`src/rtl/pong_match_ctrl.sv`:
```
// pong_match_ctrl: match sequencer for the pong game.
// Synchronizes the start button, serves the ball, tallies points from
// ball-exit events, freezes play for a number of frames after each point
// and declares the winner. Every output comes straight from a flop.

module pong_match_ctrl #(
    parameter int unsigned WIN_SCORE    = 9,
    parameter int unsigned PAUSE_FRAMES = 60
) (
    input  logic       Clock,
    input  logic       Reset_n,
    input  logic       iniciar,
    input  logic       frame_tick,
    input  logic       exit_l,
    input  logic       exit_r,
    input  logic [7:0] rand_in,
    output logic       run,
    output logic       serve,
    output logic       serve_dir_x,
    output logic       serve_dir_y,
    output logic [3:0] score_l,
    output logic [3:0] score_r,
    output logic [1:0] winner,
    output logic [2:0] state,
    output logic       lcd_update
);

    typedef enum logic [2:0] {
        IDLE     = 3'd0,
        SERVE    = 3'd1,
        PLAY     = 3'd2,
        POINT    = 3'd3,
        GAMEOVER = 3'd4
    } state_t;

    localparam logic [3:0] WIN_VAL   = 4'(WIN_SCORE);
    localparam logic [7:0] PAUSE_VAL = 8'(PAUSE_FRAMES);

    // Start-button synchronizer and rising-edge detector
    logic sync1_q, sync1_d;
    logic sync2_q, sync2_d;
    logic edge_q,  edge_d;
    logic start_pulse;

    // Match state
    state_t     state_q, state_d;
    logic       first_q, first_d;           // next serve direction is random
    logic       point_dir_q, point_dir_d;   // direction towards the conceding player
    logic [7:0] cnt_q, cnt_d;               // remaining pause frames
    logic [3:0] score_l_q, score_l_d;
    logic [3:0] score_r_q, score_r_d;
    logic [1:0] winner_q, winner_d;

    // Registered outputs
    logic run_q, run_d;
    logic serve_q, serve_d;
    logic dir_x_q, dir_x_d;
    logic dir_y_q, dir_y_d;
    logic lcd_q, lcd_d;

    // Only the two low bits of the random value steer the serve
    logic unused_rand;
    assign unused_rand = ^rand_in[7:2];

    assign start_pulse = sync2_q & ~edge_q;

    // Next-state and registered-output logic for the whole match
    always_comb begin
        sync1_d     = iniciar;
        sync2_d     = sync1_q;
        edge_d      = sync2_q;
        state_d     = state_q;
        first_d     = first_q;
        point_dir_d = point_dir_q;
        cnt_d       = cnt_q;
        score_l_d   = score_l_q;
        score_r_d   = score_r_q;
        winner_d    = winner_q;
        dir_x_d     = dir_x_q;
        dir_y_d     = dir_y_q;
        serve_d     = 1'b0;
        lcd_d       = 1'b0;
        run_d       = 1'b0;

        case (state_q)
            IDLE, GAMEOVER: begin
                if (start_pulse) begin
                    score_l_d = 4'd0;
                    score_r_d = 4'd0;
                    winner_d  = 2'b00;
                    first_d   = 1'b1;
                    state_d   = SERVE;
                    lcd_d     = 1'b1;
                end
            end
            SERVE: begin
                first_d = 1'b0;
                state_d = PLAY;
            end
            PLAY: begin
                if (exit_l && exit_r) begin
                    first_d = 1'b1;
                    cnt_d   = PAUSE_VAL;
                    state_d = POINT;
                end else if (exit_l) begin
                    score_r_d   = score_r_q + 4'd1;
                    point_dir_d = 1'b0;
                    cnt_d       = PAUSE_VAL;
                    state_d     = POINT;
                    lcd_d       = 1'b1;
                end else if (exit_r) begin
                    score_l_d   = score_l_q + 4'd1;
                    point_dir_d = 1'b1;
                    cnt_d       = PAUSE_VAL;
                    state_d     = POINT;
                    lcd_d       = 1'b1;
                end
            end
            POINT: begin
                if (frame_tick) begin
                    if (cnt_q <= 8'd1) begin
                        cnt_d = 8'd0;
                        if (score_l_q == WIN_VAL) begin
                            winner_d = 2'b01;
                            state_d  = GAMEOVER;
                            lcd_d    = 1'b1;
                        end else if (score_r_q == WIN_VAL) begin
                            winner_d = 2'b10;
                            state_d  = GAMEOVER;
                            lcd_d    = 1'b1;
                        end else begin
                            state_d = SERVE;
                        end
                    end else begin
                        cnt_d = cnt_q - 8'd1;
                    end
                end
            end
            default: begin
                state_d = IDLE;
            end
        endcase

        // Directions are captured on entry to SERVE so they are valid with the serve pulse
        if (state_d == SERVE) begin
            serve_d = 1'b1;
            dir_y_d = rand_in[1];
            dir_x_d = first_d ? rand_in[0] : point_dir_q;
        end

        run_d = (state_d == PLAY);
    end

    // State and output registers, cleared asynchronously by reset
    always_ff @(posedge Clock or negedge Reset_n) begin
        if (!Reset_n) begin
            sync1_q     <= 1'b0;
            sync2_q     <= 1'b0;
            edge_q      <= 1'b0;
            state_q     <= IDLE;
            first_q     <= 1'b1;
            point_dir_q <= 1'b0;
            cnt_q       <= 8'd0;
            score_l_q   <= 4'd0;
            score_r_q   <= 4'd0;
            winner_q    <= 2'b00;
            run_q       <= 1'b0;
            serve_q     <= 1'b0;
            dir_x_q     <= 1'b0;
            dir_y_q     <= 1'b0;
            lcd_q       <= 1'b0;
        end else begin
            sync1_q     <= sync1_d;
            sync2_q     <= sync2_d;
            edge_q      <= edge_d;
            state_q     <= state_d;
            first_q     <= first_d;
            point_dir_q <= point_dir_d;
            cnt_q       <= cnt_d;
            score_l_q   <= score_l_d;
            score_r_q   <= score_r_d;
            winner_q    <= winner_d;
            run_q       <= run_d;
            serve_q     <= serve_d;
            dir_x_q     <= dir_x_d;
            dir_y_q     <= dir_y_d;
            lcd_q       <= lcd_d;
        end
    end

    assign run         = run_q;
    assign serve       = serve_q;
    assign serve_dir_x = dir_x_q;
    assign serve_dir_y = dir_y_q;
    assign score_l     = score_l_q;
    assign score_r     = score_r_q;
    assign winner      = winner_q;
    assign state       = state_q;
    assign lcd_update  = lcd_q;

endmodule

```
`config.mk`:
```
export PLATFORM = asap7
export DESIGN_NAME = pong_match_ctrl
export DESIGN_NICKNAME = d
export VERILOG_FILES = /design/src/rtl/pong_match_ctrl.sv
export SDC_FILE = /design/constraint.sdc
export NUM_CORES = 1
export LEC_CHECK = 0
export ABC_AREA = 1
export BUFFER_PORTS_ARGS = -buffer_cell BUFx2_ASAP7_75t_R
export CORE_UTILIZATION = 50
export CORNER = TC
export CTS_CLUSTER_DIAMETER = 15
export CTS_CLUSTER_SIZE = 14
export DETAILED_ROUTE_END_ITERATION = 16
export PLACE_DENSITY = 0.73
export SETUP_SLACK_MARGIN = 5.0
export SLEW_MARGIN = 5
export SYNTH_ARGS = -nofsm -noshare
export SYNTH_HDL_FRONTEND = slang
export SYNTH_SLANG_ARGS = --single-unit
export TNS_END_PERCENT = 50
```
`constraint.sdc`:
```
# times in ps, capacitances in fF
create_clock -name Clock -period 680 [get_ports Clock]
set_clock_uncertainty 20 [all_clocks]
set_input_delay 136 -clock Clock [delete_from_list [all_inputs] [get_ports Clock]]
set_output_delay 136 -clock Clock [all_outputs]
set_load 2 [all_outputs]
```
=== Word level (Yosys, flattened, before mapping) ===
Index checks and enable logic that the tools add are counted.

* Output and inout port bits: 18
* Register bits after elaboration: 31
* Bits of input ports: 14
* Logic and storage cells: 96

* Reduce and logical (&&, ||, !) cells: 12
* Equality and inequality tests: 17
* Bitwise operators: 3
* Add/subtract/negate cells: 3
* Multiplexer cells: 45
* Order comparisons: 1

{| class="wikitable"
|+ Operators with widths
! kind !! count
|-
| 8-bit 2-to-1 mux || 5
|-
| 3-bit 2-to-1 mux || 8
|-
| 4-bit 2-to-1 mux || 6
|-
| 4-bit case mux with 2 select lines || 2
|-
| 8-bit case mux with 2 select lines || 1
|-
| 1-bit 2-to-1 mux || 14
|-
| 2-bit inequality test, second input constant || 7
|-
| 3-bit case mux with 4 select lines || 1
|-
| 2-bit 2-to-1 mux || 5
|-
| 5-bit AND reduction || 2
|-
| 3-bit by 2-bit equality test with 1-bit output, second input constant || 3
|-
| 4-bit by 1-bit adder with 4-bit output, second input constant || 2
|-
| 4-bit equality test, second input constant || 2
|-
| 8-bit by 1-bit <= comparator with 1-bit output, second input constant || 1
|-
| 2-bit nonzero test || 4
|-
| 8-bit by 1-bit subtractor with 8-bit output, second input constant || 1
|-
| 3-bit by 1-bit equality test with 1-bit output, second input constant || 2
|-
| 1-bit case mux with 3 select lines || 2
|-
| 3-bit AND reduction || 2
|-
| 4-bit inequality test, second input constant || 1
|-
| 2-bit case mux with 2 select lines || 1
|-
| 4-bit AND reduction || 1
|-
| 3-bit equality test, second input constant || 1
|-
| 3-bit logical NOT || 1
|-
| 5 further kinds || 6
|}

=== Logic depth before layout (Yosys ltp) ===
Gate-level depths: netlist (run 1).

* Depth after elaboration: 8
* Mapped depth: 10
* Mapped depth without buffers: 10

=== Worst setup path after synthesis (run 1) ===
No wires, ideal clock.

* Path kind: input to register
* Start point: in exit_l
* End point: reg score_r_q[1] (netlist: score_r[1])
* Path buffers: 1
* Library setup time: 28.6 ps
* Cell stages on the path: 6
* Path slack: 373.4 ps
* Data arrival time: 258.0 ps
* Required time: 631.4 ps
* Path through: AND2x2 NAND2x2 OA21x2 BUFx3 AO21x1 OAI21x1

* Word-level cells in the longest chain between the ends: 3
* Elaborated cells between the ends (all ways): 4
* Classes of those cells: 2 x eq/ne; 2 x reduce/logical

{| class="wikitable"
|+ RTL lines
! item !! RTL line !! RTL
|-
| start: declaration || 14 || <nowiki>input logic exit_l,</nowiki>
|-
| 1-bit logical AND || 101 || <nowiki>if (exit_l && exit_r) begin</nowiki>
|-
| 2-bit inequality test (no line) || n/a ||
|-
| 4-bit AND reduction (no line) (*) || n/a ||
|-
| end signal: assignment || 181 || <nowiki>score_r_q <= score_r_d;</nowiki>
|-
| end: declaration || 51 || <nowiki>logic [3:0] score_r_q, score_r_d;</nowiki>
|}

Mark *: on every way between the ends. The rest lies on a longest branch, timed or not.
A chain may end at the register's enable or synchronous reset.

=== Worst setup path in the final report (run 1) ===
* Start point: reg state_q[2] (netlist: state[2])
* End point: out state[2]

{| class="wikitable"
|+ RTL lines
! item !! RTL line !! RTL
|-
| start: declaration || 46 || <nowiki>state_t state_q, state_d;</nowiki>
|-
| start signal: assignment || 176 || <nowiki>state_q <= state_d;</nowiki>
|-
| end: declaration || 24 || <nowiki>output logic [2:0] state,</nowiki>
|}

No word-level cell between the ends.

==> reports/qor.txt, run 1 <==
Seq/Total Area, Yosys: 0.413
DR WL M3: 205 um
Final setup vio count: 0
First-pass GRT wire length: 740 um
Share of layout cells above drive strength 1: 0.259
Sum Neg Setup Slack: 0 ps
PortBufs: 25
Post-detailed-route count of antenna-violating nets: 0
First-pass DRT Iterations: 3
Final WL: 435 um
Detail-routed via count per cell: 5.58
Die Footprint: 91.1 um2
Slew Limit Headroom: 0.576
Grt ovf: 0
Yosys warning count: 1
Post-CTS sizing: 0
Number of post-CTS setup repair buffers: 0
Largest area contributor in the netlist: DFFASRHQNx1
Synthesized area: 28.5 um2
RSZ-0062 raised after global routing: false
Required time worst endpoint: 524 ps
Worst setup SP type: flip-flop
Max H-tree Level: 2
Post-synth top cells: 31 x DFFASRHQNx1, 31 x INVx1, 30 x NAND2x1, 26 x NOR2x1, 14 x AO21x1
Largest net degree at the start of global routing: 32
Place WS: 341 ps
Hpwl dp: 343 um
Avg Synthesized Cell Area: 0.136 um2
Setup WS post-layout: 330 ps
Drc violations: 0
CTS buffer count: 5
Yosys top cell area share: 0.413
CTS tree: done
Design area: 33.7 um2
Post-CTS Hold Buffers: 0
Initial DRC count: 18
Clock sink total: 31
Final net count: 283
Part of the cycle the worst path needs: 0.515
Max-slew violations: 0
Die extent in y: 9.54 um
HP Class: flip-flop to flip-flop
Fin crit period: 350 ps
Vias in the first global route: 1714
Layout Utilization: 0.615
Count of different cell masters after synthesis: 28
Die X: 9.54 um
Fmax: 2850 MHz
Final Hold Viols: 0
Max-cap violations: 0
WL M4: 31 um
# diodes: 0
Clock root buffer: BUFx2
Max rail drop VDD: 1.81 mV
PD cells: 8480 nW/um2
Num rows: 27
Status: finished, final reports clean
Pleak: 22.8 nW
Clock buffer depth: 2
Synth-to-layout area growth: 18.3%
Synth top area cells: DFFASRHQNx1 41%, NAND2x1 9.2%, NOR2x1 8.0%
Post-synthesis sequential element count: 31
Clock Latency Late Sink: 52 ps
Crit path max fanout: 5
Worst Max-Slew Pin Slew: 136 ps
Post-synthesis async set-or-reset flop share: 1.00
Core area: 54.7 um2
Worst EP arrival: 194 ps
Kind of critical path: flip-flop to output pin
Initial Util: 0.520
Clk slew on worst S/H paths: 33 ps
Post-DP Area: 32.8 um2
CP endpoint kind: output pin
Gr usage total: 0.0648
WL per Instance: 1.34 um
Post-synthesis cell count: 210
Vias: 1809
Commonest register cell after synthesis: DFFASRHQNx1
Routed length on M2: 181 um
Ports: 32
Max layer used: M5
Routability congestion estimate: 0.504
-- area by class of cell --
| class | count | area, um2 |
|---|---|---|
| clock buffer | 7 | 0.744 |
| multi-input combinational | 137 | 14.4 |
| fill | 326 | 21.1 |
| tie | 31 | 1.36 |
| tap | 54 | 1.57 |
| inverter | 38 | 1.91 |
| sequential | 31 | 11.8 |
| clock inverter | 1 | 0.0729 |
| timing repair buffer | 25 | 1.82 |
-- flip-flops by register name, indices dropped and copies added (netlist names) --
signal and count:
point_dir_q 1, state 3, serve_dir_x 1, lcd_update 1
serve 1, serve_dir_y 1, sync1_q 1, score_l 4
score_r 4, winner 2, run 1, edge_d 1
first_q 1, edge_q 1, cnt_q 8
-- layout by cell type (no fill, tap or decap), types with 5 or more instances in the layout --
master	instances
NOR2x1	26
NAND3x1	6
BUFx2	30
NAND2x1	30
AO21x1	14
TIEHIx1	31
AND2x2	7
OAI21x1	12
NAND2x2	8
DFFASRHQNx1	31
AND3x1	5
OA21x2	6
INVx1	31
AOI21x1	8
-- metal layers --
metal	GRT usage	up-vias
M7	0	-
M6	0	0
M5	0.0264	0
M4	0.0266	18
M3	0.121	58
M2	0.145	997
M1	-	736
-- stage by stage --
step | hold slack (ps) | instances | power, mW
after global routing | 28.8 | 324 | 0.297
after CTS | 26.1 | 324 | 0.288
after global placement | 27.0 | 316 | 0.249
after floorplan | 26.6 | 240 | 0.228
final | 25.8 | 324 | 0.285
after detailed placement | 27.7 | 316 | 0.250
-- logic make-up (layout without fill, tap and decap cells) --
family,after synthesis,in the layout,share of synthesized area
simple gates,89,89,0.319
compound gates,44,44,0.165
buf+inv,41,71,0.0784
flops,31,31,0.413
xor+xnor,4,4,0.0225
other cells,1,31,0.00154
-- path summary, 6_finish.rpt --
kind	start	cells past startpoint	slack, ps	endpoint
worst max-delay path	state[2]	2	330	state[2]
worst min-delay path	sync1_q	1	26	edge_d
worst max register to register	state[2]	5	351	cnt_q[1]
worst min register to register	sync1_q	1	26	edge_d
max in group asynchronous	Reset_n	1	493	first_q
min in group asynchronous	Reset_n	1	82	score_l[1]
-- critical path, stage by stage, from the launching register on --
cell	delay, ps
DFFASRHQNx1	99
INVx5	18
BUFx2	24
-- power by group --
group | internal [mW] | switching, mW
Combinational | 0.0587 | 0.100
Clock | 0.0191 | 0.0193
Sequential | 0.0709 | 0.0175
No activity file was read; power rests on OpenSTA's default activity.
==> run 2, diff against run 1 <==
Settings changed: ABC_AREA 1 to 0, PLACE_DENSITY 0.73 to 0.76.
Clock period 680 ps to 300 ps, I/O delays scaled along.
==> run 2 against run 1 <==
Global-route usage is 0.75 points higher. Sequential cell count stayed put. Sequential share of layout area is 3.0 points higher. Hold slack worse by 18 ps. Largest cell class is now flip-flops and latches.
==> reports/qor.txt, run 2 <==
Status: finished, final reports clean
Fmax: 3470 MHz
Fin cells: 301 (-7.1%)
Slew Limit Headroom: 0.570 (-0.00543)
Yosys top cell area share: 0.478 (+0.0649)
Largest area contributor in the netlist: DFFASRHQNx1
Gr usage total: 0.0723 (+0.00747)
Die Footprint: 81.2 um2 (-11%)
Die X: 9.01 um (-5.6%)
Routed length on M2: 161 um (-11%)
Max layer used: M5
Kind of critical path: flip-flop to flip-flop
Avg Synthesized Cell Area: 0.141 um2 (+3.7%)
Final net count: 264 (-6.7%)
Routability congestion estimate: 0.500 (-0.75%)
Ports: 32 (unchanged)
Max-slew violations: 0 (unchanged)
CTS tree: done
Worst setup SP type: flip-flop
Part of the cycle the worst path needs: 0.960
Final Hold Viols: 0 (unchanged)
Clk slew on worst S/H paths: 28 ps (-5 ps)
Max H-tree Level: 2 (unchanged)
Max reg flops: 8 (unchanged)
Sum Neg Setup Slack: 0 ps (unchanged)
Tot Pwr: 0.328 mW (+15%)
WL M4: 36 um (+16%)
Clock root buffer: BUFx2
PortBufs: 25 (unchanged)
Post-detailed-route count of antenna-violating nets: 0 (unchanged)
Clock sink total: 31 (unchanged)
Design area: 31.0 um2 (-7.8%)
Initial DRC count: 29 (+11)
# diodes: 0 (unchanged)
Setup WS post-layout: 12.1 ps (-318 ps)
Initial Util: 0.523 (+0.00298)
Place WS: 12.5 ps (-328 ps)
Seq/Total Area, Yosys: 0.478 (+0.0649)
Worst Max-Slew Pin Slew: 138 ps (+1.74 ps)
Commonest register cell after synthesis: DFFASRHQNx1
Yosys warning count: 1 (unchanged)
Setup crit start: state[1]
Max-cap violations: 0 (unchanged)
Placed cell count: 289 (-8.5%)
Clock buffer depth: 2 (unchanged)
Count of different cell masters after synthesis: 37 (+32%)
Synth top area cells: DFFASRHQNx1 48%, AO21x1 6.4%, INVx1 5.5%
RR Startpoint: state[1]
Hpwl dp: 327 um (-4.7%)
First-pass GRT wire length: 727 um (-1.8%)
HP Class: input port to asynchronous set/reset pin
Clock Latency Late Sink: 50 ps (-2 ps)
Fin crit period: 288 ps
Final setup vio count: 0 (unchanged)
Layout Utilization: 0.660 (+0.0446)
Final WL: 427 um (-1.8%)
Commonest non-fill, non-tap cell in the layout: BUFx2
CTS buffer count: 5 (unchanged)
Post-synthesis sequential element count: 31 (unchanged)
Post-synth top cells: 31 x DFFASRHQNx1, 31 x INVx1, 18 x AO21x1, 12 x AND3x1, 10 x NAND2x1
# fillers: 272 (-17%)
Drc violations: 0 (unchanged)
Largest net degree at the start of global routing: 32 (unchanged)
Max rail drop VDD: 2.47 mV (+36%)
Required time worst endpoint: 315 ps (-209 ps)
Grt ovf: 0 (unchanged)
Post-synthesis cell count: 175 (-17%)
First-pass DRT Iterations: 3 (unchanged)
Largest reg by FF count: cnt_q
CP endpoint kind: flip-flop
Most frequent cells in the layout: 34 x BUFx2, 31 x INVx1, 31 x DFFASRHQNx1, 31 x TIEHIx1, 19 x BUFx3
Synthesized area: 24.6 um2 (-14%)
RSZ-0062 raised after global routing: false
Num rows: 25 (-7.4%)
Post-DP Area: 29.9 um2 (-8.9%)
Post-synthesis async set-or-reset flop share: 1.00 (unchanged)
Crit path max fanout: 6 (+1)
DR WL M3: 212 um (+3.4%)
Detail-routed via count per cell: 5.84 (+4.6%)
Die extent in y: 9.01 um (-5.6%)
Share of layout cells above drive strength 1: 0.331 (+0.0714)
Synth-to-layout area growth: 26.1%
Final hold slack: 7.55 ps (-18.3 ps)
Vias in the first global route: 1645 (-4.0%)
WL per Instance: 1.42 um (+5.7%)
Core area: 47.0 um2 (-14%)
Worst EP arrival: 303 ps (+109 ps)
PD cells: 10600 nW/um2 (+25%)
Vias: 1758 (-2.8%)
Pleak: 24.3 nW (+6.9%)
## run 2: changes by cell type in the layout (fill, tap and decap cells not counted), sizes merged, moves of 6 or more
cell | previous run | this run
NOR2 | 29 | 2
NAND2 | 38 | 11
BUF | 32 | 55
NAND3 | 7 | 0
AND3 | 5 | 13
OAI21 | 12 | 3
INV | 39 | 33
## run 2: critical path, cell delays in order (launching register included)
cell and delay (ps):
DFFASRHQNx1 83, INVx3 16, AND3x2 40, NAND2x1 14, OR5x1 49, XNOR2x2 30
AND2x2 19
## run 2: report_power, final
group | switching (mW) | internal [mW] | total (mW)
clock network | 0.0402 | 0.0373 | 0.0775
logic | 0.0575 | 0.0594 | 0.117
registers | 0.0129 | 0.121 | 0.134
total | 0.111 | 0.217 | 0.328
## run 2: cells by family (layout without fill, tap and decap cells)
kind of cell              Yosys count  in the layout  share of synthesized area
buffers and inverters              42             88                     0.0948
AOI/OAI and AO/OA                  45             45                      0.206
other                               1             31                    0.00178
xor gates and xnor gates            3              3                     0.0202
and+or+nand+nor                    53             53                      0.199
DFF                                31             31                      0.478
## run 2: timing repair
action | in CTS | in global routing
gates resized for setup | 0 | 1
endpoints found under the setup margin | 0 | 4
hold buffers | 1 | 1
setup buffers | 0 | 2
hold endpoints to repair | 1 | 1
## run 2: final cells by class
type,count,area (um2),share of cell area
Clock buffer,8,0.714,0.0230
Inverter,33,1.49,0.0479
Multi-Input combinational cell,101,10.5,0.338
Sequential cell,31,11.8,0.379
Tap cell,50,1.46,0.0470
Tie cell,31,1.36,0.0437
Timing Repair Buffer,47,3.78,0.122
## run 2: final timing paths
path | to | slack, ps | cells after the start
min in group Clock | serve_dir_y | 19 | 3
setup reg to reg | score_l[3] | 12 | 6
setup / recovery | score_l[3] | 12 | 6
hold / removal | score_l[1] | 8 | 1
hold reg to reg | edge_d | 27 | 1
max in group asynchronous | first_q | 187 | 1
## run 2: metal layers
layer | up-vias | GRT usage
M1 | 698 | -
M2 | 966 | 0.157
M3 | 74 | 0.141
M4 | 20 | 0.0286
M5 | 0 | 0.0289
M6 | 0 | 0
M7 | - | 0
==> run 3, diff against run 2 <==
Settings changed: PLACE_DENSITY 0.76 to 0.79.
==> run 3 against run 2 <==
Total power hardly changed. Sequential power about the same. Critical path depth stayed put. First-iteration DRC count is 130% higher. Register-to-register slack worse by 3 ps.
==> reports/qor.txt, run 3 (synthesized netlist as in run 2, its figures left out) <==
Final setup vio count: 0 (unchanged)
Sw Share: 0.343 (+0.00592)
Part of the cycle the worst path needs: 0.971 (+0.0111)
Status: finished, final reports clean
Post-detailed-route count of antenna-violating nets: 0 (unchanged)
Final WL: 421 um (-1.4%)
# fillers: 271 (-0.37%)
WL per Instance: 1.40 um (-1.1%)
Worst setup SP type: flip-flop
Die X: 9.01 um (unchanged)
Gate power share: 0.354 (-0.002)
PortBufs: 25 (unchanged)
Sequential Power Share: 0.408 (about the same)
Clock sink total: 31 (unchanged)
Max rail drop VDD: 2.08 mV (-15%)
# diodes: 0 (unchanged)
Commonest non-fill, non-tap cell in the layout: BUFx2
Routability congestion estimate: 0.500 (about the same)
Pleak: 24.0 nW (-1.5%)
HP Class: input port to asynchronous set/reset pin
Grt ovf: 0 (unchanged)
Num rows: 25 (unchanged)
Vias: 1790 (+1.8%)
Detail-routed via count per cell: 5.97 (+2.2%)
Reg2Reg Depth: 6 (unchanged)
Fin crit period: 291 ps (+3.34 ps)
PD cells: 10600 nW/um2 (+0.41%)
Sum Neg Setup Slack: 0 ps (unchanged)
CTS buffer count: 5 (unchanged)
Initial DRC count: 67 (+130%)
CP endpoint kind: flip-flop
Clock root buffer: BUFx2
Die extent in y: 9.01 um (unchanged)
Initial Util: 0.523 (unchanged)
Die Footprint: 81.2 um2 (unchanged)
Largest net degree at the start of global routing: 32 (unchanged)
Most frequent cells in the layout: 33 x BUFx2, 31 x INVx1, 31 x DFFASRHQNx1, 31 x TIEHIx1, 19 x BUFx3
First-pass DRT Iterations: 2 (-1)
Crit path max fanout: 6 (unchanged)
Max-slew violations: 0 (unchanged)
Clock Latency Late Sink: 51 ps (about the same)
CTS tree: done
Kind of critical path: flip-flop to flip-flop
First-pass GRT wire length: 726 um (-0.14%)
Required time worst endpoint: 314 ps (about the same)
Clock buffer depth: 2 (unchanged)
Sw Pwr: 0.113 mW (+1.7%)
Ports: 32 (unchanged)
Gr usage total: 0.0716 (-0.000685)
Worst Max-Slew Pin Slew: 138 ps (+0.771 ps)
Max-cap violations: 0 (unchanged)
Clk slew on worst S/H paths: 31 ps (+3 ps)
Core area: 47.0 um2 (unchanged)
Largest reg by FF count: cnt_q
Final hold slack: 5.42 ps (-2.13 ps)
Drc violations: 0 (unchanged)
Final net count: 263 (-0.38%)
Synth-to-layout area growth: 25.6%
Reg-to-reg setup timing slack: 9 ps (-3 ps)
Pint: 0.215 mW (-0.91%)
Fmax: 3430 MHz (-1.1%)
Final Hold Viols: 0 (unchanged)
Max reg flops: 8 (unchanged)
RSZ-0062 raised after global routing: true
Worst EP arrival: 306 ps (+3 ps)
Clock power share: 0.238 (+0.002)
Share of layout cells above drive strength 1: 0.328 (-0.00268)
Slew Limit Headroom: 0.568 (-0.00241)
Vias in the first global route: 1688 (+2.6%)
Max H-tree Level: 2 (unchanged)
Hpwl dp: 330 um (+1.1%)
==> run 3: power by group through the flow <==
stage / logic, mW / clock network, mW / registers [mW]
3_3_place_gp: 0.115 / 0 / 0.137
3_5_place_dp: 0.116 / 0 / 0.137
6_report: 0.116 / 0.0782 / 0.134
2_1_floorplan: 0.0700 / 0 / 0.143
4_1_cts: 0.116 / 0.0793 / 0.134
5_1_grt: 0.122 / 0.0823 / 0.135
==> run 3: timing repair <==
item	4_1_cts	5_1_grt
setup endpoints to repair	1	2
setup buffers	0	1
hold endpoints to repair	1	1
hold buffers	1	1
pin swaps	0	1
resized for setup	1	0
==> run 3: cell type report <==
class / count / area, um2 / share of cell area
clock inverters: 1 / 0.0875 / 0.00283
well taps: 50 / 1.46 / 0.0472
repair buffers: 46 / 3.63 / 0.118
inverters: 33 / 1.49 / 0.0481
multi-input cells: 101 / 10.5 / 0.339
tie cells: 31 / 1.36 / 0.0439
flip-flops and latches: 31 / 11.8 / 0.380
clock buffers: 7 / 0.642 / 0.0208
==> run 3: through the flow <==
step	cell area, um2	setup WS [ps]	std cells	total power, mW	util
3_5_place_dp	29.9	13.2	289	0.253	0.636
5_1_grt	30.9	3.35	300	0.340	0.657
2_1_floorplan	25.9	8.37	205	0.213	-
4_1_cts	30.7	8.06	298	0.329	0.654
6_report	30.9	8.75	300	0.328	0.657
3_3_place_gp	29.9	13.3	289	0.251	0.636
==> run 3: layer usage <==
layer  routed length, um  part of all wire  global-route usage
M5                    15             0.036              0.0251
M3                   215              0.51               0.148
M4                    42              0.10              0.0271
M2                   149              0.35               0.149
M6                     0                 0                   0
M7                     0                 0                   0
==> run 3: critical path, stage by stage, from the launching register on <==
cell and delay (ps):
DFFASRHQNx1 86, INVx3 16, AND3x2 40, NAND2x1 14, OR5x1 49, XNOR2x2 30, AND2x2 19
==> run 3: final timing paths <==
| path | start | endpoint |
|---|---|---|
| max | state[1] | score_l[3] |
| min | Reset_n | score_l[0] |
| max reg2reg | state[1] | score_l[3] |
| min reg2reg | sync1_q | edge_d |
| max in group asynchronous | Reset_n | first_q |
| min in group Clock | rand_in[1] | serve_dir_y |
